File: config.mk
export PLATFORM = asap7
export DESIGN_NAME = sram_boot_loader
export DESIGN_NICKNAME = d
export VERILOG_FILES = /design/src/rtl/sram_boot_loader.sv
export SDC_FILE = /design/constraint.sdc
export NUM_CORES = 1
export LEC_CHECK = 0
export ABC_AREA = 1
export BUFFER_PORTS_ARGS = -buffer_cell BUFx3_ASAP7_75t_R
export CAP_MARGIN = 10
export CORE_MARGIN = 2
export CORE_UTILIZATION = 40
export CORNER = BC
export DETAILED_ROUTE_END_ITERATION = 7
export HOLD_SLACK_MARGIN = 2.0
export SYNTH_ARGS = -nofsm -noshare
export SYNTH_HDL_FRONTEND = slang
export SYNTH_SLANG_ARGS = --single-unit
File: constraint.sdc
# times in ps, capacitances in fF
create_clock -name clk -period 490 [get_ports clk]
set_input_delay 147 -clock clk [delete_from_list [all_inputs] [get_ports clk]]
set_output_delay 147 -clock clk [all_outputs]
set_load 0.5 [all_outputs]
File: src/rtl/sram_boot_loader.sv
// Streams instruction words into the instruction SRAM and can verify them by read-back checksum.
// The core is held in reset until the image is loaded and, if enabled, verified.
module sram_boot_loader #(
  parameter int ADDR_WIDTH = 15,
  parameter int DATA_WIDTH = 32,
  parameter int CNT_WIDTH  = 16,
  parameter int RD_LAT     = 1
) (
  input  logic                  clk,
  input  logic                  reset,
  input  logic                  start,
  input  logic [ADDR_WIDTH-1:0] base_addr,
  input  logic [CNT_WIDTH-1:0]  word_count,
  input  logic [ADDR_WIDTH-1:0] pc_start,
  input  logic                  verify_en,
  input  logic                  in_valid,
  input  logic [DATA_WIDTH-1:0] in_data,
  output logic                  in_ready,
  output logic                  sram_en,
  output logic                  sram_sel,
  output logic                  sram_we,
  output logic [ADDR_WIDTH-1:0] sram_addr,
  output logic [DATA_WIDTH-1:0] sram_wdata,
  input  logic [DATA_WIDTH-1:0] sram_rdata,
  output logic                  cpu_reset,
  output logic [ADDR_WIDTH-1:0] pc_init,
  output logic                  busy,
  output logic                  done,
  output logic                  error
);

  typedef enum logic [2:0] {
    IDLE, WRITE, VFY_RD, VFY_WAIT, CHECK, DONE, FAIL
  } state_t;

  state_t                state, next_state;
  logic [ADDR_WIDTH-1:0] base_lat, pc_lat;
  logic [CNT_WIDTH-1:0]  cnt_lat, idx, rd_idx;
  logic                  verify_lat;
  logic [DATA_WIDTH-1:0] wr_sum, rd_sum;
  logic [RD_LAT-1:0]     rd_vld;
  logic                  start_ok;
  logic                  accept;

  assign start_ok  = start && (state == IDLE || state == DONE || state == FAIL);
  assign in_ready  = (state == WRITE) && (idx != cnt_lat);
  assign accept    = in_valid && in_ready;
  assign busy      = (state != IDLE) && (state != DONE);
  assign done      = (state == DONE);
  assign error     = (state == FAIL);
  assign cpu_reset = (state != DONE);

  // NOTE: every variable gets a default before the case so no latch is inferred.
  always_comb begin
    next_state = state;
    case (state)
      IDLE, DONE, FAIL: if (start) next_state = (word_count == '0) ? DONE : WRITE;
      WRITE:            if (idx == cnt_lat) next_state = verify_lat ? VFY_RD : DONE;
      VFY_RD:           if (rd_idx == cnt_lat) next_state = VFY_WAIT;
      VFY_WAIT:         if (rd_vld == '0) next_state = CHECK;
      CHECK:            next_state = (rd_sum == wr_sum) ? DONE : FAIL;
      default:          next_state = IDLE;
    endcase
  end

  // NOTE: sequential state uses non-blocking assignments so all registers update together.
  always_ff @(posedge clk) begin
    if (reset) state <= IDLE;
    else       state <= next_state;
  end

  always_ff @(posedge clk) begin
    if (reset) begin
      base_lat   <= '0;
      pc_lat     <= '0;
      cnt_lat    <= '0;
      verify_lat <= 1'b0;
      idx        <= '0;
      rd_idx     <= '0;
      wr_sum     <= '0;
      rd_sum     <= '0;
      rd_vld     <= '0;
      sram_en    <= 1'b0;
      sram_sel   <= 1'b0;
      sram_we    <= 1'b0;
      sram_addr  <= '0;
      sram_wdata <= '0;
      pc_init    <= '0;
    end else begin
      sram_en  <= 1'b0;
      sram_sel <= 1'b0;
      sram_we  <= 1'b0;
      // Tracks each outstanding read so its data is summed exactly RD_LAT cycles later.
      rd_vld   <= (rd_vld << 1) | RD_LAT'(sram_en & ~sram_we);

      if (start_ok) begin
        base_lat   <= base_addr;
        pc_lat     <= pc_start;
        cnt_lat    <= word_count;
        verify_lat <= verify_en;
        idx        <= '0;
        rd_idx     <= '0;
        wr_sum     <= '0;
        rd_sum     <= '0;
      end

      if (accept) begin
        sram_en    <= 1'b1;
        sram_sel   <= 1'b1;
        sram_we    <= 1'b1;
        sram_addr  <= base_lat + ADDR_WIDTH'(idx);
        sram_wdata <= in_data;
        idx        <= idx + 1'b1;
        wr_sum     <= wr_sum + in_data;
      end

      if (state == VFY_RD && rd_idx != cnt_lat) begin
        sram_en   <= 1'b1;
        sram_sel  <= 1'b1;
        sram_addr <= base_lat + ADDR_WIDTH'(rd_idx);
        rd_idx    <= rd_idx + 1'b1;
      end

      if (rd_vld[RD_LAT-1]) rd_sum <= rd_sum + sram_rdata;

      // A zero-length load reaches DONE straight from start, before pc_lat is valid.
      if (next_state == DONE) pc_init <= start_ok ? pc_start : pc_lat;
    end
  end

endmodule
After elaboration in Yosys (flattened, before gate mapping)
Index checks and enable logic that the tools add are counted.
{ "totals": {"ff_bits": 211, "latchBits": 0, "mem_bits_rw": 0, "rom_bits": 0, "in_bits": 115, "n_memories": 0} }
{ "classes": {"add_sub_neg": 6, "multipliers": 0, "n_div": 0, "magnitude_cmp": 0, "eq_ne": 13, "shifts": 0, "muxes": 19, "n_bitwise": 2, "n_reduce_logical": 15} }
{ "ops": {"columns": ["op", "n"], "rows": [
  ["2-to-1 mux 32 bit", 3],
  ["adder 32 bit", 2],
  ["2-to-1 mux 16 bit", 3],
  ["2-to-1 mux 15 bit", 3],
  ["adder 16 x 1 -> 16 bit (second input constant)", 2],
  ["equality test 16 bit", 2],
  ["equality test 32 bit", 1],
  ["inequality test 16 bit", 2],
  ["adder 15 bit", 2],
  ["2-to-1 mux 3 bit", 6],
  ["logical NOT 16 bit", 1],
  ["one-hot mux 3 bit (5 select lines)", 1],
  ["equality test 3 bit (second input constant)", 4],
  ["nonzero test 2 bit", 4],
  ["equality test 3 x 2 -> 1 bit (second input constant)", 2],
  ["logical AND 1 bit", 5],
  ["equality test 3 x 1 -> 1 bit (second input constant)", 1],
  ["logical NOT 3 bit", 1],
  ["inequality test 3 bit (second input constant)", 1],
  ["nonzero test 3 bit", 1],
  ["OR reduction 3 bit", 1],
  ["logical OR 1 bit", 2],
  ["2-to-1 mux 1 bit", 2],
  ["2-to-1 mux 2 bit", 1],
  ["2 further kinds", 2]
]} }

Longest topological paths before layout
Gate-level depths: netlist of run 1.
{ "logic_depth": {"ltp_word": 6, "mapped_depth": 18, "ltp_nobuf": 16} }

Worst setup path before layout of run 1
OpenSTA, ideal clock, no wires.
{ "synth_timing": {"kind": "input to register", "startpoint": "in in_data[0]", "endpoint": "reg wr_sum[16]", "setup_time_ps": 15.1, "t_arrival_ps": 364.5, "required_time_ps": 474.9, "setup_slack_ps": 110.5, "stages": 15, "path_cell_list": "INVx1 > NOR2x1 > FAx1 > INVx1 > NAND2x1 > AO21x1 > OA21x2 > NOR2x1 > OAI21x1 > AOI21x1 > INVx1 > NAND2x1 > AOI21x1 > OA21x2 > OA21x2"} }
{ "synth_between": {"elab_chain_len": 2} }
{ "synth_rtl": {"columns": ["item", "line_no", "rtl"], "rows": [
  ["start, declared", "17", "input logic [DATA_WIDTH-1:0] in_data,"],
  ["adder 32 bit", "114", "wr_sum <= wr_sum + in_data;"],
  ["2-to-1 mux 32 bit", "107", "if (accept) begin"],
  ["end signal, assigned", "114", null],
  ["end, declared", "40", "logic [DATA_WIDTH-1:0] wr_sum, rd_sum;"]
]} }
No other way between the ends.
A chain may end at the register's enable or synchronous reset.

Final worst setup path of run 1
{ "layout_timing": {"startpoint": "reg cnt_lat[13]", "endpoint": "out in_ready"} }
{ "layout_between": {"elab_chain_len": 2} }
{ "layout_rtl": {"columns": ["item", "line_no", "rtl"], "rows": [
  ["start, declared", "38", "logic [CNT_WIDTH-1:0] cnt_lat, idx, rd_idx;"],
  ["start signal, assigned", "99", "cnt_lat <= word_count;"],
  ["inequality test 16 bit", "46", "assign in_ready = (state == WRITE) && (idx != cnt_lat);"],
  ["logical AND 1 bit", "46", null],
  ["end, declared", "18", "output logic in_ready,"]
]} }
No other way between the ends.

==> summary.md, run 1 <==
| Metric | Value |
|---|---|
| Initial core utilization | ~40% |
| Commonest non-fill, non-tap cell in the layout | INVx1 |
| Setup_tns | 0 ps |
| Slew headroom | a little over half |
| Largest area contributor in the netlist | DFFHQNx1 |
| Cell row count | 90 |
| Worst-margin pin slew | 147 ps |
| Final ANT Viol Nets | 0 |
| Total of max-cap violations | 0 |
| Hold Violations, Final | 0 |
| Die ar. | between 800 and 900 µm² |
| GRT overflow | 0 |
| Req. time, crit path | roughly 340 ps |
| Buf/Inv on CP | 2 |
| Status | complete, no violations |
| Placed insts | about 2400 |
| M3 WL post-DR | between 2000 and 3000 µm |
| Gates resized, CTS repair | 0 |
| Worst path depth | 7 |
| Final wirelength | 5650 µm |
| Final Max Tran Viols | 0 |
| Setup-failing EPs final | 0 |
| H-tree levels | 1 |
| Final GP Congestion | around 0.55 |
| Pwr Total | 0.00184 W |
| Synth warn | 1 |
| Mean Syn Cell Area | roughly 0.11 µm² |
| Multi-input combinational cell area | roughly 160 µm² |
| Top post-synthesis cells by area | DFFHQNx1 26%, NAND2x1 7.8%, AOI21x1 7.2%, OA21x2 6.7%, AND2x2 6.6% |
| M2 WL | between 2000 and 2500 µm |
| CP Launch Type | flop |
| Vias in the first global route | ~16000 |
| Async S/R FF share, synth | 0% |
| Reg2reg start | cnt_lat[13] |
| Number of synthesized register bits | between 200 and 250 |
| # fillers | between 3000 and 4000 |
| CTS tree | built |
| Routed wire length per instance | between 2 and 2.5 µm |
| Reg2reg path depth | 13 |
| Synth Instances | around 2100 |
| Seq/Total Area, Yosys | 25.6% |
| Clk pin slew, worst setup/hold paths | roughly 13 ps |
| Mapped Area | approximately 240 µm² |
| Routed M4 length | 366 µm |
| Critical R2R Capture | wr_sum[29] |
| Net count after synthesis | 2224 |
| Via-to-Cell Ratio | 7.09 |
| Syn-to-layout area delta | 9.21% |
| PwrDens | 7010 nW/µm² |
| Crit-path max FO | 6 |
| # IOs | 185 |
| Crit-path slowest cell | DFFHQNx1 |
| Delay-heaviest family, CP | simple AND/OR/NAND/NOR gates |
| CP peak stage delay | 54 ps |
| Vias | around 17000 |
| Max Freq | approximately 2500 MHz |
| P_leak | 183 nW |
| CP endpoint | in_ready |
| HP Class | reg -> reg |
| Detailed Routing Iterations Pass 1 | 4 |
| CTS Sinks | 211 |
| Register area | between 60 and 70 µm² |
| Number of buffers added for setup after CTS | 0 |
| RSZ-0062 raised after global routing | false |
| Clk buf depth | 3 |
| First-pass GRT wire length | a little under 9000 µm |
| Commonest non-fill, non-tap cells in the layout | 323 x INVx1, 213 x NAND2x1, 211 x DFFHQNx1 |
| Critical path class | reg -> out |
| Yosys top cell area share | ~26% |
| Initial detailed-routing violation count | 200 |
| Fin util | around 44% |
| Ant. Diodes | 0 |
| Fin nets | about 2400 |
| CTS root buf | BUFx8 |
| Crit. Startpoint | cnt_lat[13] |
| DR DRC count | 0 |
| Final Instance Area | roughly 260 µm² |
| Tmin final | about 400 ps |
| DPL Wire Length | between 4000 and 5000 µm |
| Placed inst area | about 260 µm² |
| TritonCTS Buffers | 15 |
| Worst R2R Setup Slack | around 100 ps |
| Final worst path period share | about four fifths |
| Crit-path cells | XOR2x2 > INVx1 > AND4x1 > AND3x1 > NAND2x1 > AND2x2 > BUFx3 |
| IO Port Bufs | roughly 180 |
| Die X | ~29 µm |
| Critical Path AT | ~250 ps |
| Top_reg_cell synth | DFFHQNx1 |
| Ratio of cells with drive above 1 in the final layout | 34.6% |
| Post-CTS Hold Fix Bufs | 0 |
| Finished Layout Cells | ~2400 |
| Skew-Pair Late Insertion Delay | 65 ps |
| Global-route usage over all layers | about 8% |
| Largest net degree at the start of global routing | 57 |
| Worst VDD drop | 3040 µV |
| Die Height | between 20 and 30 µm |
| Core ar. | just under 600 µm² |
| CP endpoint kind | primary output |
| Clock Skew | 6.91 ps |
| Netlist cell types | 41 |
## registers in the layout, indices dropped and copies added (netlist names)
register / flops
rd_sum: 32
sram_wdata: 32
wr_sum: 32
cnt_lat: 16
idx: 16
rd_idx: 16
base_lat: 15
pc_init: 15
pc_lat: 15
sram_addr: 15
state: 3
rd_vld: 1
sram_sel: 1
sram_we: 1
verify_lat: 1
## layer usage
layer | global-route usage [%] | vias to the layer above
M7 | 0 | -
M6 | 0 | 0
M5 | 1.87 | 2
M4 | 1.96 | 177
M3 | 18.1 | 627
M2 | 17.3 | 9384
M1 | - | 7014
## cell families (layout without fill, tap and decap cells)
| group | count (synthesis) | count (layout) | share of synthesized area, % |
|---|---|---|---|
| buffers and inverters | 414 | 556 | 8.86 |
| XOR/XNOR | 150 | 150 | 10.1 |
| adder cells (fa/ha/maj) | 12 | 12 | 0.745 |
| flip-flops | 211 | 211 | 25.6 |
| AO/OA/AOI/OAI | 624 | 624 | 28.1 |
| AND/OR/NAND/NOR | 695 | 695 | 26.6 |
## worst min path at each step
stage | from | slack (ps) | to | cells after the start
final | sram_addr[4] | 36 | sram_addr[4] | 1
after global routing | sram_addr[7] | 38 | sram_addr[7] | 1
after CTS | sram_addr[4] | 37 | sram_addr[4] | 1
after detailed placement | sram_addr[4] | 36 | sram_addr[4] | 1
after global placement | sram_addr[4] | 36 | sram_addr[4] | 1
after floorplan | sram_addr[4] | 35 | sram_addr[4] | 1
## metrics by stage
step	hold WS (ps)	worst slack, ps
after global placement	36.3	80.3
after detailed placement	36.3	80.5
after CTS	36.7	85.0
after floorplan	35.0	110
after global routing	38.0	78.5
final	36.1	90.0
## synth_stat cells, types with 19 or more instances
library cell and n:
OA211x2 37, OA21x2 158, NAND2x1 214, NOR2x1 181, AO21x1 137, BUFx2 63
XOR2x2 42, XNOR2x2 91, BUFx3 19, AOI21x1 149, DFFHQNx1 211, AND3x1 39
AO32x1 22, INVx1 324, OAI21x1 90, NAND3x1 24, AND2x2 181
## area by class of cell
class                      instances  share of cell area, %
clock buffer                      22                   2.05
clock inverter                     3                  0.128
inverter                         326                   5.45
multi-input combinational       1481                   60.1
sequential                       211                   23.4
tap                              180                   2.00
timing repair buffer             205                   6.91
## where the power goes
| group | switching [W] | leakage, nW | internal, W | total [W] |
|---|---|---|---|---|
| clock network | 0.000261 | 5.50 | 0.000305 | 0.000567 |
| registers | 0.0000368 | 34.5 | 0.000709 | 0.000746 |
| logic | 0.000279 | 143 | 0.000252 | 0.000530 |
| total | 0.000577 | 183 | 0.00127 | 0.00184 |
Note: power is estimated with default switching activity, not from simulation.
==> inputs of run 2 (changes only) <==
clock period = 360 ps   (was 490 ps; I/O delays follow)
==> run 2 against run 1 <==
  * Clock power rose by 41%
  * Register-to-register slack got worse by 84 ps
  * Clock skew rose by 0.54 ps
  * Setup slack got worse by 76 ps
  * Largest cell class unchanged
  * Final cell count rose by 1.8%
  * Total power rose by 39%
  * Sequential share of layout area fell by 0.39 points
  * Sequential power rose by 35%
  * Largest power group unchanged
  * Global-route usage barely moved
  * Routed wire length rose by 0.92%
==> summary.md, run 2 (synthesized netlist as in run 1, its figures left out) <==
| Metric | Value |
|---|---|
| Final Max Tran Viols | 0 (unchanged) |
| CTS root buf | BUFx8 |
| Hold slack | 36.1 ps (+0.0157 ps) |
| Critical path class | reg -> out |
| Vias | 17473 (+1.6%) |
| IO Port Bufs | 184 (unchanged) |
| P_leak | 190 nW (+4.0%) |
| H-tree levels | 1 (unchanged) |
| Die Height | 28.5 µm (unchanged) |
| Routed wire length per instance | 2.31 µm (-0.84%) |
| CP endpoint kind | primary output |
| Commonest non-fill, non-tap cells in the layout | 323 x INVx1, 235 x BUFx3, 213 x NAND2x1 |
| DR DRC count | 0 (unchanged) |
| Initial detailed-routing violation count | 286 (+43%) |
| CTS Sinks | 211 (unchanged) |
| Final worst path period share | a little over nine tenths |
| Core ar. | 594 µm² (unchanged) |
| Worst-margin pin slew | 167 ps (+20.3 ps) |
| Crit-path max FO | 6 (unchanged) |
| Top Registers | rd_sum: 32 flops, sram_wdata: 32 flops, wr_sum: 32 flops |
| # fillers | 3111 (+1.3%) |
| RSZ-0062 raised after global routing | false |
| HP Class | reg -> reg |
| Routed M4 length | 408 µm (+11%) |
| Hold Violations, Final | 0 (unchanged) |
| Max Freq | between 2000 and 3000 MHz |
| Worst VDD drop | 4030 µV (+33%) |
| Vias in the first global route | 16429 (+0.70%) |
| Final GP Congestion | 0.563 (+1.7%) |
| Initial core utilization | 40.5% (unchanged) |
| Die ar. | 814 µm² (unchanged) |
| Delay-heaviest family, CP | simple AND/OR/NAND/NOR gates |
| Ant. Diodes | 0 (unchanged) |
| Total of max-cap violations | 0 (unchanged) |
| CP peak stage delay | 50 ps (-4 ps) |
| CP Launch Type | flop |
| Crit-path cells | XOR2x2 > INVx1 > AND4x1 > AND3x1 > NAND2x1 > AND2x4 > BUFx3 |
| Tmin final | 346 ps |
| Slew headroom | 47.8% (-6.3 points) |
| GRT overflow | 0 (unchanged) |
| TritonCTS Buffers | 15 (unchanged) |
| Fin nets | 2400 (+1.8%) |
| Register area | 61.7 µm² (+0.31%) |
| Die X | 28.5 µm (unchanged) |
| Detailed Routing Iterations Pass 1 | 4 (unchanged) |
| Clk pin slew, worst setup/hold paths | 14 ps (about the same) |
| Buf/Inv on CP | 2 (unchanged) |
| Global-route usage over all layers | 8.20% (+0.043 points) |
| Syn-to-layout area delta | 11.4% |
| Via-to-Cell Ratio | 7.07 (-0.20%) |
| Final ANT Viol Nets | 0 (unchanged) |
| M2 WL | 2110 µm (-2.0%) |
| Commonest non-fill, non-tap cell in the layout | INVx1 |
| Ratio of cells with drive above 1 in the final layout | 36.4% (+1.8 points) |
| PwrDens | 9550 nW/µm² (+36%) |
| Multi-input combinational cell area | 158 µm² (about the same) |
| DPL Wire Length | 4570 µm (+1.2%) |
| Skew-Pair Late Insertion Delay | 67 ps (+2 ps) |
| M3 WL post-DR | 2950 µm (+1.0%) |
| Setup-failing EPs final | 0 (unchanged) |
| Largest net degree at the start of global routing | 68 (+19%) |
| Setup_tns | 0 ps (unchanged) |
| # IOs | 185 (unchanged) |
| Pwr Total | 0.00256 W (+39%) |
| CTS tree | built |
| Cell row count | 90 (unchanged) |
| Clk buf depth | 3 (unchanged) |
| Clock Skew | 7.45 ps (+0.541 ps) |
| Critical Path AT | 238 ps (-15 ps) |
| Status | complete, no violations |
| Crit-path slowest cell | DFFHQNx2 |
| First-pass GRT wire length | 8740 µm (+0.62%) |
| Final wirelength | 5700 µm (+0.92%) |
| Req. time, crit path | 252 ps (-91 ps) |
[run 2: what timing repair did]
action	CTS	global route
endpoints found under the hold margin	0	0
hold buffers	0	0
setup buffers	2	19
setup endpoints to repair	1	1
gates resized for setup	12	2
[run 2: final timing paths]
path | to | startpoint | cells after the start | slack, ps
worst max-delay path | in_ready | idx[14] | 7 | 14
worst min-delay path | sram_addr[4] | sram_addr[4] | 1 | 36
worst max register to register | sram_addr[13] | rd_idx[11] | 16 | 21
worst min register to register | sram_addr[4] | sram_addr[4] | 1 | 36
[run 2: worst reg2reg max path, delay by kind of cell (launching register included)]
kind	cells	stage delay (ps)
and+or+nand+nor	11	161
AOI/OAI and AO/OA	3	54
DFF	1	54
xor gates and xnor gates	1	33
buffers and inverters	1	26
[run 2: final cells by class]
cell class                      instances  area share [%]
Multi-Input combinational cell       1481            58.9
Sequential cell                       211            23.0
Timing Repair Buffer                  247            8.43
Inverter                              326            5.34
Clock buffer                           21            2.06
Tap cell                              180            1.96
Clock inverter                          5           0.288
[run 2: metrics by stage]
stage | std cells | utilization, % | instance area (µm²) | worst slack [ps]
2_1_floorplan | 2106 | - | 241 | 19.5
3_3_place_gp | 2424 | 43.7 | 260 | 4.58
3_5_place_dp | 2424 | 43.7 | 260 | 1.29
4_1_cts | 2452 | 44.8 | 266 | 0.461
5_1_grt | 2471 | 45.1 | 268 | 3.63
6_report | 2471 | 45.1 | 268 | 14.3
[run 2: where the power goes]
group | total, W | switching [W] | internal [W]
logic | 0.000747 | 0.000387 | 0.000360
clock network | 0.000802 | 0.000366 | 0.000436
registers | 0.00101 | 0.0000467 | 0.000966
total | 0.00256 | 0.000799 | 0.00176
[run 2: layer usage]
layer | global-route usage (%) | part of all wire (%) | vias to the layer above
M7 | 0 | 0 | -
M6 | 0 | 0 | 0
M5 | 2.01 | 3.9 | 0
M4 | 2.07 | 7.2 | 173
M3 | 18.2 | 52 | 667
M2 | 17.1 | 37 | 9535
M1 | - | - | 7098
==> inputs of run 3 (changes only) <==
SETUP_SLACK_MARGIN = 10.0   (was not set)
SLEW_MARGIN = 30   (was not set)
clock period = 405 ps   (was 360 ps; I/O delays follow)
==> run 3 against run 2 <==
  * Critical path depth did not move
  * Sequential share of layout area rose by 0.35 points
  * Global-route usage fell by 0.069 points
  * Clock power fell by 15%
  * Via count fell by 2.2%
  * Routed wire length fell by 1.1%
  * Count of clock-buffer cells in the layout did not move
  * Cell area fell by 1.8%
  * Total power fell by 13%
  * Largest power group unchanged
==> summary.md, run 3 (synthesized netlist as in run 1, its figures left out) <==
| Metric | Value |
|---|---|
| GRT overflow | 0 (unchanged) |
| Post-CTS Hold Fix Bufs | 0 (unchanged) |
| Hold Violations, Final | 0 (unchanged) |
| Final worst path period share | between 90 and 100% |
| P_leak | 183 nW (-3.6%) |
| Slew headroom | 59.5% (+12 points) |
| Gates resized, CTS repair | 0 (-12) |
| First-pass GRT wire length | 8630 µm (-1.2%) |
| Clock Skew | 7.16 ps (-0.294 ps) |
| Fin util | 44.3% (-0.81 points) |
| Max Freq | between 2000 and 3000 MHz |
| Syn-to-layout area delta | 9.39% |
| Ratio of cells with drive above 1 in the final layout | 34.6% (-1.8 points) |
| Initial core utilization | 40.5% (unchanged) |
| Cell row count | 90 (unchanged) |
| Worst VDD drop | 3330 µV (-17%) |
| Final Instance Area | 263 µm² (-1.8%) |
| CTS root buf | BUFx8 |
| Critical path class | reg -> out |
| Routed M4 length | 388 µm (-4.9%) |
| Final GP Congestion | 0.559 (-0.73%) |
| # IOs | 185 (unchanged) |
| DR DRC count | 0 (unchanged) |
| Detailed Routing Iterations Pass 1 | 4 (unchanged) |
| Number of buffers added for setup after CTS | 0 (-2) |
| Skew-Pair Late Insertion Delay | 65 ps (-2 ps) |
| Req. time, crit path | 284 ps (+31 ps) |
| Die Height | 28.5 µm (unchanged) |
| # fillers | 3160 (+1.6%) |
| Total of max-cap violations | 0 (unchanged) |
| Commonest non-fill, non-tap cells in the layout | 323 x INVx1, 213 x NAND2x1, 211 x DFFHQNx1 |
| Critical Path AT | 254 ps (+16 ps) |
| CTS Sinks | 211 (unchanged) |
| M3 WL post-DR | 2920 µm (-1.0%) |
| Routed wire length per instance | 2.32 µm (+0.63%) |
| Tmin final | approximately 380 ps |
| Setup-failing EPs final | 0 (unchanged) |
| Core ar. | 594 µm² (unchanged) |
| Clk pin slew, worst setup/hold paths | 13 ps (-2 ps) |
| M2 WL | 2110 µm (-0.33%) |
| Via-to-Cell Ratio | 7.04 (-0.42%) |
| Crit-path cells | XOR2x2 > INVx1 > AND4x1 > AND3x1 > NAND2x1 > AND2x2 > BUFx3 |
| CP peak stage delay | 54 ps (+4 ps) |
| Top Registers | rd_sum: 32 flops, sram_wdata: 32 flops, wr_sum: 32 flops |
| DPL Wire Length | 4500 µm (-1.5%) |
| Crit-path max FO | 6 (unchanged) |
| IO Port Bufs | 184 (unchanged) |
| H-tree levels | 1 (unchanged) |
| Final ANT Viol Nets | 0 (unchanged) |
| Reg2reg start | state[1] |
| Final wirelength | 5640 µm (-1.1%) |
| Setup_tns | 0 ps (unchanged) |
| TritonCTS Buffers | 15 (unchanged) |
| Clk buf depth | 3 (unchanged) |
| HP Class | reg -> reg |
| Commonest non-fill, non-tap cell in the layout | INVx1 |
| Ant. Diodes | 0 (unchanged) |
| Crit-path slowest cell | DFFHQNx1 |
| CTS tree | built |
| Crit. Startpoint | cnt_lat[13] |
| Vias | 17096 (-2.2%) |
| Fin nets | 2358 (-1.8%) |
| Worst-margin pin slew | 130 ps (-37.3 ps) |
| CP Launch Type | flop |
| Final Max Tran Viols | 0 (unchanged) |
| RSZ-0062 raised after global routing | false |
| Placed inst area | 258 µm² (-0.86%) |
| Global-route usage over all layers | 8.13% (-0.069 points) |
| Status | complete, no violations |
| PwrDens | 8460 nW/µm² (-11%) |
| Largest net degree at the start of global routing | 51 (-25%) |
| Die ar. | 814 µm² (unchanged) |
| Vias in the first global route | 16100 (-2.0%) |
| Initial detailed-routing violation count | 251 (-12%) |
| Die X | 28.5 µm (unchanged) |
| Hold_sp | sram_addr[4] |
| CP endpoint kind | primary output |
==> run 3: layout make-up <==
type / instances / area [µm²] / share of cell area [%]
clock buffers: 21 / 5.26 / 2.00
repair buffers: 205 / 18.5 / 7.03
clock inverters: 4 / 0.539 / 0.205
inverters: 326 / 14.3 / 5.44
well taps: 180 / 5.25 / 1.99
flip-flops and latches: 211 / 61.5 / 23.4
multi-input cells: 1481 / 158 / 60.0
==> run 3: metrics by stage <==
stage	total power, W	hold WS [ps]	setup slack (ps)	std cells
floorplan	0.00144	35.0	51.0	2106
global placement	0.00157	36.3	20.2	2403
detailed placement	0.00157	36.5	19.7	2403
CTS	0.00225	36.7	23.1	2428
global route	0.00229	38.1	18.4	2428
finish	0.00223	36.3	29.9	2428
==> run 3: worst max-delay path: cells and delay by family (launching register included) <==
family | cells | cell delay [ps]
AND/OR/NAND/NOR | 4 | 80
buffers and inverters | 2 | 24
XOR/XNOR | 1 | 28
flip-flops | 1 | 54
==> run 3: worst paths after layout <==
kind	end	slack [ps]	cells after the start
max reg2reg	sram_addr[13]	45	16
max	in_ready	30	7
min reg2reg	sram_addr[4]	36	1
min	sram_addr[4]	36	1
==> run 3: per-layer routing <==
layer  vias to the layer above  share of wire (%)  track usage (%)
M1                        7016                  -                -
M2                        9296                 37             16.9
M3                         611                 52             18.1
M4                         173                6.9             2.07
M5                           0                3.9             2.03
M6                           0                  0                0
M7                           -                  0                0
==> run 3: where the power goes <==
part           switching (W)  internal (W)
sequential         0.0000447      0.000857
combinational       0.000338      0.000306
clock               0.000317      0.000364
